`src/rtl/gate_pkg.sv`:
```
// gate_pkg: mode encodings and gate helper functions for the reduction pipe
package gate_pkg;
  typedef enum logic [1:0] {OP_AND, OP_OR, OP_XOR} op_e;
  localparam logic [2:0] MODE_AND  = 3'd0;
  localparam logic [2:0] MODE_OR   = 3'd1;
  localparam logic [2:0] MODE_XOR  = 3'd2;
  localparam logic [2:0] MODE_NAND = 3'd3;
  localparam logic [2:0] MODE_NOR  = 3'd4;
  localparam logic [2:0] MODE_XNOR = 3'd5;
  function automatic logic mode_legal(input logic [2:0] m);
    return m <= MODE_XNOR;
  endfunction
  function automatic op_e op_sel(input logic [2:0] m);
    return (m == MODE_AND || m == MODE_NAND) ? OP_AND :
           (m == MODE_OR  || m == MODE_NOR)  ? OP_OR  : OP_XOR;
  endfunction
  function automatic logic base_op(input logic [2:0] m, input logic a, input logic b);
    return op_sel(m) == OP_AND ? a & b : op_sel(m) == OP_OR ? a | b : a ^ b;
  endfunction
  function automatic logic invert(input logic [2:0] m);
    return m == MODE_NAND || m == MODE_NOR || m == MODE_XNOR;
  endfunction
endpackage

```
`src/rtl/gate_reduce_pipe_if.sv`:
```
// gate_reduce_pipe_if: input/output streams, error counter and status of the reduction pipe
interface gate_reduce_pipe_if #(
  parameter int WIDTH = 8,
  parameter int CNT_W = 8
);
  logic             in_valid;
  logic             in_ready;
  logic [WIDTH-1:0] in_data;
  logic [2:0]       in_mode;
  logic             out_valid;
  logic             out_ready;
  logic             out_bit;
  logic             out_ref;
  logic [2:0]       out_mode;
  logic             mismatch;
  logic [CNT_W-1:0] err_cnt;
  logic             err_clr;
  logic             mode_err;
  modport master (
    output in_valid, in_data, in_mode, out_ready, err_clr,
    input  in_ready, out_valid, out_bit, out_ref, out_mode, mismatch, err_cnt, mode_err
  );
  modport slave (
    input  in_valid, in_data, in_mode, out_ready, err_clr,
    output in_ready, out_valid, out_bit, out_ref, out_mode, mismatch, err_cnt, mode_err
  );
endinterface

```
`src/rtl/gate_reduce_stage.sv`:
```
// gate_reduce_stage: one registered tree level halving its vector with the mode's base op
module gate_reduce_stage
  import gate_pkg::*;
#(
  parameter int IN_W = 2,
  parameter bit LAST = 1'b0
) (
  input  logic              clk,
  input  logic              rst,
  input  logic              adv,
  input  logic              in_valid,
  input  logic              in_ref,
  input  logic [2:0]        in_mode,
  input  logic [IN_W-1:0]   in_vec,
  output logic              out_valid,
  output logic              out_ref,
  output logic [2:0]        out_mode,
  output logic [IN_W/2-1:0] out_vec
);
  localparam int OW = IN_W / 2;
  logic [OW-1:0] red, fin, vec_d, vec_q;
  logic          valid_d, valid_q, ref_d, ref_q;
  logic [2:0]    mode_d, mode_q;
  // The last level owns the inversion and forces illegal modes to 0.
  always_comb begin
    red = '0;
    for (int i = 0; i < OW; i++) red[i] = base_op(in_mode, in_vec[2*i], in_vec[2*i+1]);
    fin = !LAST ? red : mode_legal(in_mode) ? red ^ {OW{invert(in_mode)}} : '0;
    vec_d = adv ? fin : vec_q;
    valid_d = adv ? in_valid : valid_q;
    ref_d = adv ? in_ref : ref_q;
    mode_d = adv ? in_mode : mode_q;
  end
  always_ff @(posedge clk) begin
    if (rst) begin
      vec_q <= '0;
      valid_q <= 1'b0;
      ref_q <= 1'b0;
      mode_q <= '0;
    end else begin
      vec_q <= vec_d;
      valid_q <= valid_d;
      ref_q <= ref_d;
      mode_q <= mode_d;
    end
  end
  assign out_vec = vec_q;
  assign out_valid = valid_q;
  assign out_ref = ref_q;
  assign out_mode = mode_q;
endmodule

```
`src/rtl/gate_reduce_pipe.sv`:
```
// gate_reduce_pipe: pipelined N-input gate reduction checked against a behavioural result
module gate_reduce_pipe
  import gate_pkg::*;
#(
  parameter int WIDTH = 8,
  parameter int CNT_W = 8,
  localparam int LEVELS = $clog2(WIDTH)
) (
  input logic clk,
  input logic rst,
  gate_reduce_pipe_if.slave bus
);
  // Every tree level lives in one bus: level k (WIDTH>>k bits) starts at 2*WIDTH-2*(WIDTH>>k).
  logic [2*WIDTH-2:0]  tree;
  logic [LEVELS:0]     vld, rf;
  logic [LEVELS:0][2:0] md;
  logic adv, hs, tree_bit, mism, ref_base, ref_in;
  logic [CNT_W-1:0] err_cnt_d, err_cnt_q;
  logic mode_err_d, mode_err_q;
  assign adv = !vld[LEVELS] || bus.out_ready;
  assign tree[WIDTH-1:0] = bus.in_data;
  assign vld[0] = bus.in_valid;
  assign md[0] = bus.in_mode;
  assign rf[0] = ref_in;
  for (genvar k = 0; k < LEVELS; k++) begin : g_lvl
    localparam int IW = WIDTH >> k;
    localparam int OI = 2*WIDTH - 2*IW;
    gate_reduce_stage #(.IN_W(IW), .LAST(k == LEVELS-1)) u_stage (
      .clk(clk), .rst(rst), .adv(adv),
      .in_valid(vld[k]), .in_ref(rf[k]), .in_mode(md[k]), .in_vec(tree[OI +: IW]),
      .out_valid(vld[k+1]), .out_ref(rf[k+1]), .out_mode(md[k+1]), .out_vec(tree[OI+IW +: IW/2])
    );
  end
  assign tree_bit = tree[2*WIDTH-2];
  assign hs = vld[LEVELS] && bus.out_ready;
  assign mism = vld[LEVELS] && (tree_bit != rf[LEVELS]);
  always_comb begin
    ref_base = op_sel(bus.in_mode) == OP_AND ? &bus.in_data :
               op_sel(bus.in_mode) == OP_OR  ? |bus.in_data : ^bus.in_data;
    ref_in = mode_legal(bus.in_mode) && (ref_base ^ invert(bus.in_mode));
    err_cnt_d = bus.err_clr ? '0 : (hs && mism && ~&err_cnt_q) ? err_cnt_q + 1'b1 : err_cnt_q;
    mode_err_d = mode_err_q || (bus.in_valid && adv && !mode_legal(bus.in_mode));
  end
  always_ff @(posedge clk) begin
    if (rst) begin
      err_cnt_q <= '0;
      mode_err_q <= 1'b0;
    end else begin
      err_cnt_q <= err_cnt_d;
      mode_err_q <= mode_err_d;
    end
  end
  assign bus.in_ready = adv;
  assign bus.out_valid = vld[LEVELS];
  assign bus.out_bit = tree_bit;
  assign bus.out_ref = rf[LEVELS];
  assign bus.out_mode = md[LEVELS];
  assign bus.mismatch = mism;
  assign bus.err_cnt = err_cnt_q;
  assign bus.mode_err = mode_err_q;
endmodule

```
`src/flat_wrapper.sv`:
```
// flat-port wrapper written by rule: the top's interface ports become plain ports
module gate_reduce_pipe_flat import gate_pkg::*;
#(
  parameter int WIDTH = 8,
  parameter int CNT_W = 8,
  localparam int LEVELS = $clog2(WIDTH)
)
  (clk, rst, bus_in_valid, bus_in_data, bus_in_mode, bus_out_ready, bus_err_clr, bus_in_ready, bus_out_valid, bus_out_bit, bus_out_ref, bus_out_mode, bus_mismatch, bus_err_cnt, bus_mode_err);
  gate_reduce_pipe_if #(.WIDTH(WIDTH), .CNT_W(CNT_W)) bus_i ();
  input logic clk;
  input logic rst;
  input wire logic [$bits(bus_i.in_valid)-1:0] bus_in_valid;
  input wire logic [$bits(bus_i.in_data)-1:0] bus_in_data;
  input wire logic [$bits(bus_i.in_mode)-1:0] bus_in_mode;
  input wire logic [$bits(bus_i.out_ready)-1:0] bus_out_ready;
  input wire logic [$bits(bus_i.err_clr)-1:0] bus_err_clr;
  output wire logic [$bits(bus_i.in_ready)-1:0] bus_in_ready;
  output wire logic [$bits(bus_i.out_valid)-1:0] bus_out_valid;
  output wire logic [$bits(bus_i.out_bit)-1:0] bus_out_bit;
  output wire logic [$bits(bus_i.out_ref)-1:0] bus_out_ref;
  output wire logic [$bits(bus_i.out_mode)-1:0] bus_out_mode;
  output wire logic [$bits(bus_i.mismatch)-1:0] bus_mismatch;
  output wire logic [$bits(bus_i.err_cnt)-1:0] bus_err_cnt;
  output wire logic [$bits(bus_i.mode_err)-1:0] bus_mode_err;
  assign bus_i.in_valid = bus_in_valid;
  assign bus_i.in_data = bus_in_data;
  assign bus_i.in_mode = bus_in_mode;
  assign bus_i.out_ready = bus_out_ready;
  assign bus_i.err_clr = bus_err_clr;
  assign bus_in_ready = bus_i.in_ready;
  assign bus_out_valid = bus_i.out_valid;
  assign bus_out_bit = bus_i.out_bit;
  assign bus_out_ref = bus_i.out_ref;
  assign bus_out_mode = bus_i.out_mode;
  assign bus_mismatch = bus_i.mismatch;
  assign bus_err_cnt = bus_i.err_cnt;
  assign bus_mode_err = bus_i.mode_err;
  gate_reduce_pipe #(.WIDTH(WIDTH), .CNT_W(CNT_W)) u_core (.clk(clk), .rst(rst), .bus(bus_i));
endmodule
```
`config.mk`:
```
export PLATFORM = asap7
export DESIGN_NAME = gate_reduce_pipe_flat
export DESIGN_NICKNAME = d
export VERILOG_FILES = /design/src/rtl/gate_pkg.sv /design/src/rtl/gate_reduce_pipe_if.sv /design/src/rtl/gate_reduce_stage.sv /design/src/rtl/gate_reduce_pipe.sv /design/src/flat_wrapper.sv
export SDC_FILE = /design/constraint.sdc
export NUM_CORES = 1
export LEC_CHECK = 0
export BUFFER_PORTS_ARGS = -buffer_cell BUFx2_ASAP7_75t_R
export CAP_MARGIN = 20
export CORE_ASPECT_RATIO = 1.5
export CORE_MARGIN = 1.5
export CORE_UTILIZATION = 61
export CORNER = WC
export DETAILED_ROUTE_END_ITERATION = 16
export PLACE_DENSITY = 0.95
export SLEW_MARGIN = 25
export SYNTH_ARGS = -nofsm -noshare
export SYNTH_HDL_FRONTEND = slang
export SYNTH_SLANG_ARGS = --single-unit
```
`constraint.sdc`:
```
# times in ps, capacitances in fF
create_clock -name clk -period 550 [get_ports clk]
set_input_delay 27.5 -clock clk [delete_from_list [all_inputs] [get_ports clk]]
set_output_delay 27.5 -clock clk [all_outputs]
set_load 5 [all_outputs]
```
# [Word level (Yosys, flattened, before mapping)]
# Cells that the tools add are included.
[totals] reg_bits=31 in_bits=16 wordCells=111
[op_classes] add_sub_neg=1 n_lt_le_gt_ge=2 eq_ne=15 muxes=23 n_bitwise=23 n_reduce_logical=33
[ops] operator="2-to-1 mux 1 bit" n=17
[ops] operator="AND reduction 8 bit" n=2
[ops] operator="== test 3 bit (second input constant)" n=5
[ops] operator="logical OR 1 bit" n=12
[ops] operator="2-to-1 mux 2 bit" n=6
[ops] operator="== test 3 x 1 -> 1 bit (second input constant)" n=3
[ops] operator="== test 3 x 2 -> 1 bit (second input constant)" n=3
[ops] operator="logical NOT 3 bit" n=3
[ops] operator="XOR 1 bit" n=9
[ops] operator="adder 8 x 1 -> 8 bit (second input constant)" n=1
[ops] operator="OR reduction 8 bit" n=1
[ops] operator="parity 8 bit" n=1
[ops] operator="AND 1 bit" n=7
[ops] operator="logical AND 1 bit" n=7
[ops] operator="bitwise OR 1 bit" n=7
[ops] operator="== test 2 x 1 -> 1 bit (second input constant)" n=3
[ops] operator="<= comparator 3 bit (second input constant)" n=2
[ops] operator="logical NOT 2 bit" n=3
[ops] operator="logical NOT 1 bit" n=3
[ops] operator="OR reduction 2 bit" n=1
[ops] operator="!= test 1 bit" n=1

# [Logic depth before layout (Yosys ltp)]
# Gate-level depths: netlist of run 1.
[depth] depth_word=9 mapped_depth=7

# [Hierarchy]
# A second synthesis of run 1 with hierarchy kept.
[hier_totals] hier_cells=239 hier_area_um2=28.387
[by_module_without_submodules] mod="gate_reduce_pipe" instances=1 cells_each=80 area_each_um2=9.929 seq_area_each_um2=2.624
[by_module_without_submodules] mod="gate_reduce_stage at u_core.g_lvl[0].u_stage" instances=1 cells_each=67 area_each_um2=7.800 seq_area_each_um2=2.624
[by_module_without_submodules] mod="gate_reduce_stage at u_core.g_lvl[1].u_stage" instances=1 cells_each=54 area_each_um2=6.051 seq_area_each_um2=2.041
[by_module_without_submodules] mod="gate_reduce_stage at u_core.g_lvl[2].u_stage" instances=1 cells_each=38 area_each_um2=4.607 seq_area_each_um2=1.750

# [Worst setup path after synthesis of run 1]
# Ideal clock, no wire load.
[synth_timing] path_kind="flip-flop to flip-flop" from="reg u_core.g_lvl[2].u_stage.vec_q" to="reg u_core.err_cnt_q[6], in the netlist u_core.bus.err_cnt[6]" setup_ps=28.3 arrival_ps=352.5 required_ps=521.7 path_slack_ps=169.1 stages_incl_launch_ff=6 period_less_slack_ps=380.9 cell_sequence="DFFHQNx1 XNOR2x1 OR3x1 OR5x1 XNOR2x2 AND2x2"
[synth_via] elab_chain_cells=4
[synth_rtl] element="start: declaration" line_no="gate_reduce_stage.sv:21" source="logic [OW-1:0] red, fin, vec_d, vec_q;"
[synth_rtl] element="start signal: assignment" line_no="gate_reduce_stage.sv:41" source="vec_q <= vec_d;"
[synth_rtl] element="!= test 1 bit" line_no="gate_reduce_pipe.sv:36" source="assign mism = vld[LEVELS] && (tree_bit != rf[LEVELS]);"
[synth_rtl] element="logical AND 1 bit" line_no="gate_reduce_pipe.sv:36"
[synth_rtl] element="logical AND 1 bit (2 in series)" line_no="gate_reduce_pipe.sv:41" source="err_cnt_d = bus.err_clr ? '0 : (hs && mism && ~&err_cnt_q) ? err_cnt_q + 1'b1 : err_cnt_q;"
[synth_rtl] element="end signal: assignment" line_no="gate_reduce_pipe.sv:49" source="err_cnt_q <= err_cnt_d;"
[synth_rtl] element="end: declaration" line_no="gate_reduce_pipe.sv:18" source="logic [CNT_W-1:0] err_cnt_d, err_cnt_q;"
# Every way passes these cells.
# A chain may end at the register's enable or synchronous reset.

# [Final worst setup path of run 1]
[layout_timing] from="reg u_core.g_lvl[2].u_stage.ref_q" to="reg u_core.err_cnt_q[6], in the netlist u_core.bus.err_cnt[6]"
[layout_via] elab_chain_cells=4
[layout_rtl] element="start: declaration" line_no="gate_reduce_stage.sv:22" source="logic valid_d, valid_q, ref_d, ref_q;"
[layout_rtl] element="start signal: assignment" line_no="gate_reduce_stage.sv:43" source="ref_q <= ref_d;"
[layout_rtl] element="!= test 1 bit" line_no="gate_reduce_pipe.sv:36"
[layout_rtl] element="logical AND 1 bit" line_no="gate_reduce_pipe.sv:36"
[layout_rtl] element="logical AND 1 bit (2 in series)" line_no="gate_reduce_pipe.sv:41"
# Every way passes these cells.

==> metrics.md, run 1 <==
| Metric | Value |
|---|---|
| Width of the die | `8.397 µm` |
| # IOs | `33` |
| Fin crit share | `around 70%` |
| Row count | `29` |
| M3 wire len | `215 µm` |
| GRT overflow | `0` |
| Setup TNS | `0 ps` |
| GP Congestion | `0.5347` |
| Syn. warnings | `1` |
| CTS buffer count | `5` |
| Worst Setup End Kind | `flip-flop` |
| Dpl ws | `156.6 ps` |
| Root buf cell | `BUFx2` |
| Final min period | `395.8 ps` |
| Final Max Tran Viols | `0` |
| Later-pin clock latency in the skew report | `about 74 ps` |
| Status | `complete, no violations` |
| N_diodes | `0` |
| Largest net degree at the start of global routing | `25` |
| DRT Pass-1 Iters | `4` |
| WHS | `6.054 ps` |
| Async SR Flop Fraction | `0%` |
| Leak | `approximately 0.35 µW` |
| Synth area leader | `DFFHQNx1` |
| Placed insts | `280` |
| Worst IR Drop VDD | `~2.1 mV` |
| Syn_nets | `231` |
| Pwr/cell area | `~4000 nW/µm²` |
| Post-DP HPWL | `323.4 µm` |
| Setup ws final | `154.2 ps` |
| Ratio of cells with drive above 1 in the final layout | `44.16%` |
| CTS tree | `done` |
| Final Hold Viols | `0` |
| Layout Utilization | `70.22%` |
| Post-Synthesis Cells | `215` |
| Area of the die | `93.17 µm²` |
| WL M4 | `30 µm` |
| Startpoint types | `flip-flop` |
| Core area | `41.86 µm²` |
| Top routing layer used | `M5` |
| Max-cap violation count | `0` |
| Wire per inst | `around 1.4 µm` |
| Routed WL | `405 µm` |
| Commonest cells after routing, fill and taps aside | `BUFx2 (41), DFFHQNx1 (31), INVx1 (26)` |
| Critical path type | `flip-flop to flip-flop` |
| Die Y | `11.10 µm` |
| Initial core utilization | `63.67%` |
| Top post-synthesis cells by area | `DFFHQNx1 (34%), OA211x2 (11%), NAND2x1 (7.2%)` |
| Syn Area/Cell | `0.1240 µm²` |
| CTS Buffer Depth | `2` |
| Final setup vio count | `0` |
| Yosys reg bits | `31` |
| Drt drc | `0` |
| Initial drt markers | `between 40 and 50` |
| Clock Pin Slew Worst Setup and Hold Paths | `46 ps` |
| M2 wire length | `141 µm` |
| Req. time, crit path | `606 ps` |
| RSZ-0062 raised after global routing | `no` |
| Critical Path Fanout Max | `5` |
| Routed via count | `1703` |
| Detail Route Antenna Nets | `0` |
| Commonest non-fill, non-tap cell in the layout | `BUFx2` |
| Count of input and output buffers | `32` |
| Drt via density | `between 5 and 6` |
| Class of the tightest hold or removal check | `input pin to flip-flop` |
| FMAX | `2527 MHz` |
| Yosys top cell area share | `about a third` |
| Worst-margin pin slew | `173.6 ps` |
| CTS H-tree depth | `2` |
| Slew headroom | `45.75%` |
| First-pass GRT wire length | `roughly 700 µm` |
| Final #Nets | `247` |
| Mapped Area | `26.65 µm²` |
| Total GRT Usage | `5.646%` |
| Ys flop type | `DFFHQNx1` |
| Finished Layout Cells | `roughly 290` |
| Final Skew | `between 8 and 9 ps` |
| Sequential area share after synthesis | `33.92%` |
| Worst Path Arrival | `between 400 and 500 ps` |
| Synth-to-layout area growth | `10.29%` |
| Vias in the first global route | `1716` |
| Cell variety after synth | `31` |
| CTS sink cnt | `31` |
-- per-stage QoR --
stage	power, µW	instance area (µm²)
final	117.9	29.39
after global routing	121.6	29.39
after CTS	118.3	29.39
after detailed placement	87.53	28.56
after global placement	87.06	28.56
after floorplan	85.41	26.65
-- state kept, by name (all words and copies together) (netlist names) --
signal,cells
u_core.g_lvl.u_stage.out_mode,9
u_core.bus.err_cnt,8
u_core.g_lvl.u_stage.out_vec,7
u_core.g_lvl.u_stage.out_valid,3
u_core.bus.mode_err,1
u_core.g_lvl.u_stage.out_ref,3
-- kinds of logic (layout without fill, tap and decap cells) --
group,after synthesis,in the layout,synth area share [%]
xor+xnor,13,13,7.932
compound gates,52,52,22.92
buf+inv,53,69,12.75
simple gates,66,66,22.48
flops,31,31,33.92
-- path summary, 6_finish.rpt --
kind / start / to / slack (ps) / cells past startpoint
setup / recovery: u_core.g_lvl[2].u_stage.out_ref / u_core.bus.err_cnt[6] / 154 / 5
hold / removal: bus_err_clr / u_core.bus.err_cnt[3] / 6 / 3
setup reg to reg: u_core.g_lvl[2].u_stage.out_ref / u_core.bus.err_cnt[6] / 154 / 5
hold reg to reg: u_core.g_lvl[1].u_stage.out_valid / u_core.g_lvl[2].u_stage.out_valid / 74 / 1
-- report_power, final --
part | switching [µW] | internal, µW
Combinational | 11.5 | 14.0
Clock | 16.7 | 15.8
Sequential | 3.18 | 56.4
Total | 31.5 | 86.1
-- layer usage --
metal  up-vias  GRT usage [%]
M2         878          10.62
M4          21          1.848
M1         738              -
M3          66          12.24
M6           0              0
M5           0          2.523
M7           -              0
-- worst max-delay path: stages (launching register included) --
cell	delay [ps]
DFFHQNx1	96
XNOR2x1	43
OR3x1	66
OR5x1	93
XNOR2x2	50
AND2x2	28
-- repair_timing --
| action | in CTS | in global routing |
|---|---|---|
| hold buffers | 2 | 0 |
| setup buffers | 0 | 0 |
| endpoints found under the setup margin | 0 | 0 |
| gates resized for setup | 0 | 0 |
| endpoints found under the hold margin | 2 | 0 |
-- cells in the mapped netlist (2+ instances only) --
library cell and number:
AOI21x1 2, OR2x2 4, AO221x1 2, NOR2x1 13
OAI21x1 5, BUFx2 22, AND4x1 2, OR4x1 5
OA211x2 24, OR3x1 6, AND2x2 5, NAND2x1 22
OA22x2 3, BUFx6f 3, AND3x1 5, XNOR2x2 10
OAI22x1 2, INVx1 26, AO21x1 4, OA21x2 9
DFFHQNx1 31
-- cell type report --
cell class,count,area [µm²]
clock buffer,7,0.6853
tap,58,1.691
inverter,26,1.137
fill,214,12.47
sequential,31,9.040
multi-input combinational,131,14.22
timing repair buffer,36,2.624
Note: power is estimated with default switching activity, not from simulation.
==> run 2: changes to the inputs <==
- CORE_UTILIZATION: 61 -> 51
- PLACE_DENSITY: 0.95 -> 0.87
- clock period: 550 -> 355 ps (I/O delays scaled with it)
==> metrics.md, run 2 (synthesis gave the netlist of run 1 again) <==
| Metric | Value |
|---|---|
| Worst-margin pin slew | `175.7 ps (was 173.6 ps)` |
| Violated checks | `setup timing` |
| CTS sink cnt | `31 (unchanged)` |
| Final min period | `370.4 ps (was 395.8 ps)` |
| GP Congestion | `0.5213 (was 0.5347)` |
| Initial drt markers | `31 (was 41)` |
| Total power | `182.8 µW (was 117.9 µW)` |
| Req. time, crit path | `415 ps (was 606 ps)` |
| Final Hold Viols | `0 (unchanged)` |
| RSZ-0062 raised after global routing | `yes (was no)` |
| First-pass GRT wire length | `731 µm (was 702 µm)` |
| FF-to-FF Start | `u_core.g_lvl[2].u_stage.out_vec (was u_core.g_lvl[2].u_stage.out_ref)` |
| Width of the die | `8.902 µm (was 8.397 µm)` |
| CTS Buffer Depth | `2 (unchanged)` |
| Worst IR Drop VDD | `4.245 mV (was 2.122 mV)` |
| Class of the tightest hold or removal check | `input pin to flip-flop (unchanged)` |
| Hold path cells | `4 (was 3)` |
| Commonest cells after routing, fill and taps aside | `BUFx2 (63), DFFHQNx1 (31), INVx1 (26) (was BUFx2 (41), DFFHQNx1 (31), INVx1 (26))` |
| Critical path type | `flip-flop to flip-flop (unchanged)` |
| Row count | `32 (was 29)` |
| Final #Nets | `270 (was 247)` |
| Fin crit share | `104.3% (was 71.96%)` |
| R2R cell count | `5 (unchanged)` |
| CTS tree | `done (unchanged)` |
| Die Y | `11.85 µm (was 11.10 µm)` |
| Post-DP HPWL | `331.7 µm (was 323.4 µm)` |
| Critical Path Start | `u_core.g_lvl[2].u_stage.out_vec (was u_core.g_lvl[2].u_stage.out_ref)` |
| Detail Route Antenna Nets | `0 (unchanged)` |
| Vias in the first global route | `1797 (was 1716)` |
| Ratio of cells with drive above 1 in the final layout | `49.41% (was 44.16%)` |
| CTS buffer count | `5 (unchanged)` |
| N_diodes | `0 (unchanged)` |
| Setup ws final | `-15.42 ps (was 154.2 ps)` |
| Later-pin clock latency in the skew report | `74 ps (about the same)` |
| Worst Setup End Kind | `flip-flop (unchanged)` |
| Drt drc | `0 (unchanged)` |
| Routed WL | `423 µm (was 405 µm)` |
| Largest net degree at the start of global routing | `25 (unchanged)` |
| Final setup vio count | `3 (was 0)` |
| Worst Path Arrival | `431 ps (was 451 ps)` |
| GRT overflow | `0 (unchanged)` |
| Clock Pin Slew Worst Setup and Hold Paths | `44 ps (was 46 ps)` |
| Drt via density | `5.799 (was 5.893)` |
| Status | `finished, violations left (was complete, no violations)` |
| WHS | `19.06 ps (was 6.054 ps)` |
| Synth-to-layout area growth | `17.29% (was 10.29%)` |
| Area of the die | `105.5 µm² (was 93.17 µm²)` |
| CTS H-tree depth | `2 (unchanged)` |
| Core area | `50.86 µm² (was 41.86 µm²)` |
| Commonest non-fill, non-tap cell in the layout | `BUFx2 (unchanged)` |
| Max-cap violation count | `0 (unchanged)` |
| Final Skew | `6.041 ps (was 8.327 ps)` |
| Startpoint types | `flip-flop (unchanged)` |
| Pwr/cell area | `5848 nW/µm² (was 4012 nW/µm²)` |
| Max FFs per register | `9 (unchanged)` |
| Count of input and output buffers | `32 (unchanged)` |
| Leak | `0.3771 µW (was 0.3458 µW)` |
| Final Max Tran Viols | `0 (unchanged)` |
| Wire per inst | `1.326 µm (was 1.401 µm)` |
| Total GRT Usage | `5.267% (was 5.646%)` |
| Root buf cell | `BUFx2 (unchanged)` |
| Slew headroom | `45.10% (was 45.75%)` |
| Routed via count | `1850 (was 1703)` |
| # IOs | `33 (unchanged)` |
| DRT Pass-1 Iters | `3 (was 4)` |
| FMAX | `2700 MHz (was 2527 MHz)` |
| Critical Path Fanout Max | `4 (was 5)` |
| Initial core utilization | `52.41% (was 63.67%)` |
| Worst hold start | `bus_err_clr (unchanged)` |
run 2: critical path, stage by stage, from the launching register on:
cell      delay, ps
DFFHQNx1         97
XNOR2x1          41
OR3x1            59
OR5x1            80
XNOR2x2          51
AND2x2           28
run 2: through the flow:
stage               std cells  setup TNS (ps)  worst slack (ps)  cell area, µm²  utilization (%)
floorplan                 215          -35.46            -25.89           26.67                -
global placement          301          -35.55            -23.62           29.85            58.69
detailed placement        301          -58.86            -31.34           29.85            58.69
CTS                       318          -39.41            -15.14           31.19            61.32
global route              319          -78.40            -24.98           31.26            61.47
finish                    319          -40.09            -15.42           31.26            61.47
run 2: metal layers:
metal	vias up	global-route usage [%]	share of wire, %	wire length (µm)
M3	63	11.73	54	227
M4	19	1.812	6.6	28
M5	0	2.111	4.7	20
M6	0	0	0	0
M2	983	9.799	35	146
M7	-	0	0	0
M1	785	-	-	-
run 2: layout make-up:
class | count | area (µm²)
fillers | 289 | 19.60
multi-input cells | 131 | 14.22
flip-flops and latches | 31 | 9.040
repair buffers | 59 | 4.330
well taps | 64 | 1.866
inverters | 26 | 1.137
clock buffers | 8 | 0.6707
run 2: final timing paths:
kind / to / slack, ps
worst min register to register: u_core.g_lvl[2].u_stage.out_valid / 101
worst max register to register: u_core.bus.err_cnt[6] / -15
worst min-delay path: u_core.bus.err_cnt[3] / 19
worst max-delay path: u_core.bus.err_cnt[6] / -15
run 2: report_power, final:
part / switching (µW) / leakage, µW / total, µW / internal (µW)
Clock: 26.6 / 0.00943 / 47.9 / 21.3
Sequential: 4.72 / 0.0836 / 92.1 / 87.3
Combinational: 18.8 / 0.284 / 42.8 / 23.7
Total: 50.2 / 0.377 / 183 / 132
run 2: what timing repair did:
action,CTS,global route
hold endpoints to repair,8,0
pin swaps,3,1
gates resized for setup,1,0
hold buffers,5,0
endpoints found under the setup margin,6,5
setup buffers,4,1
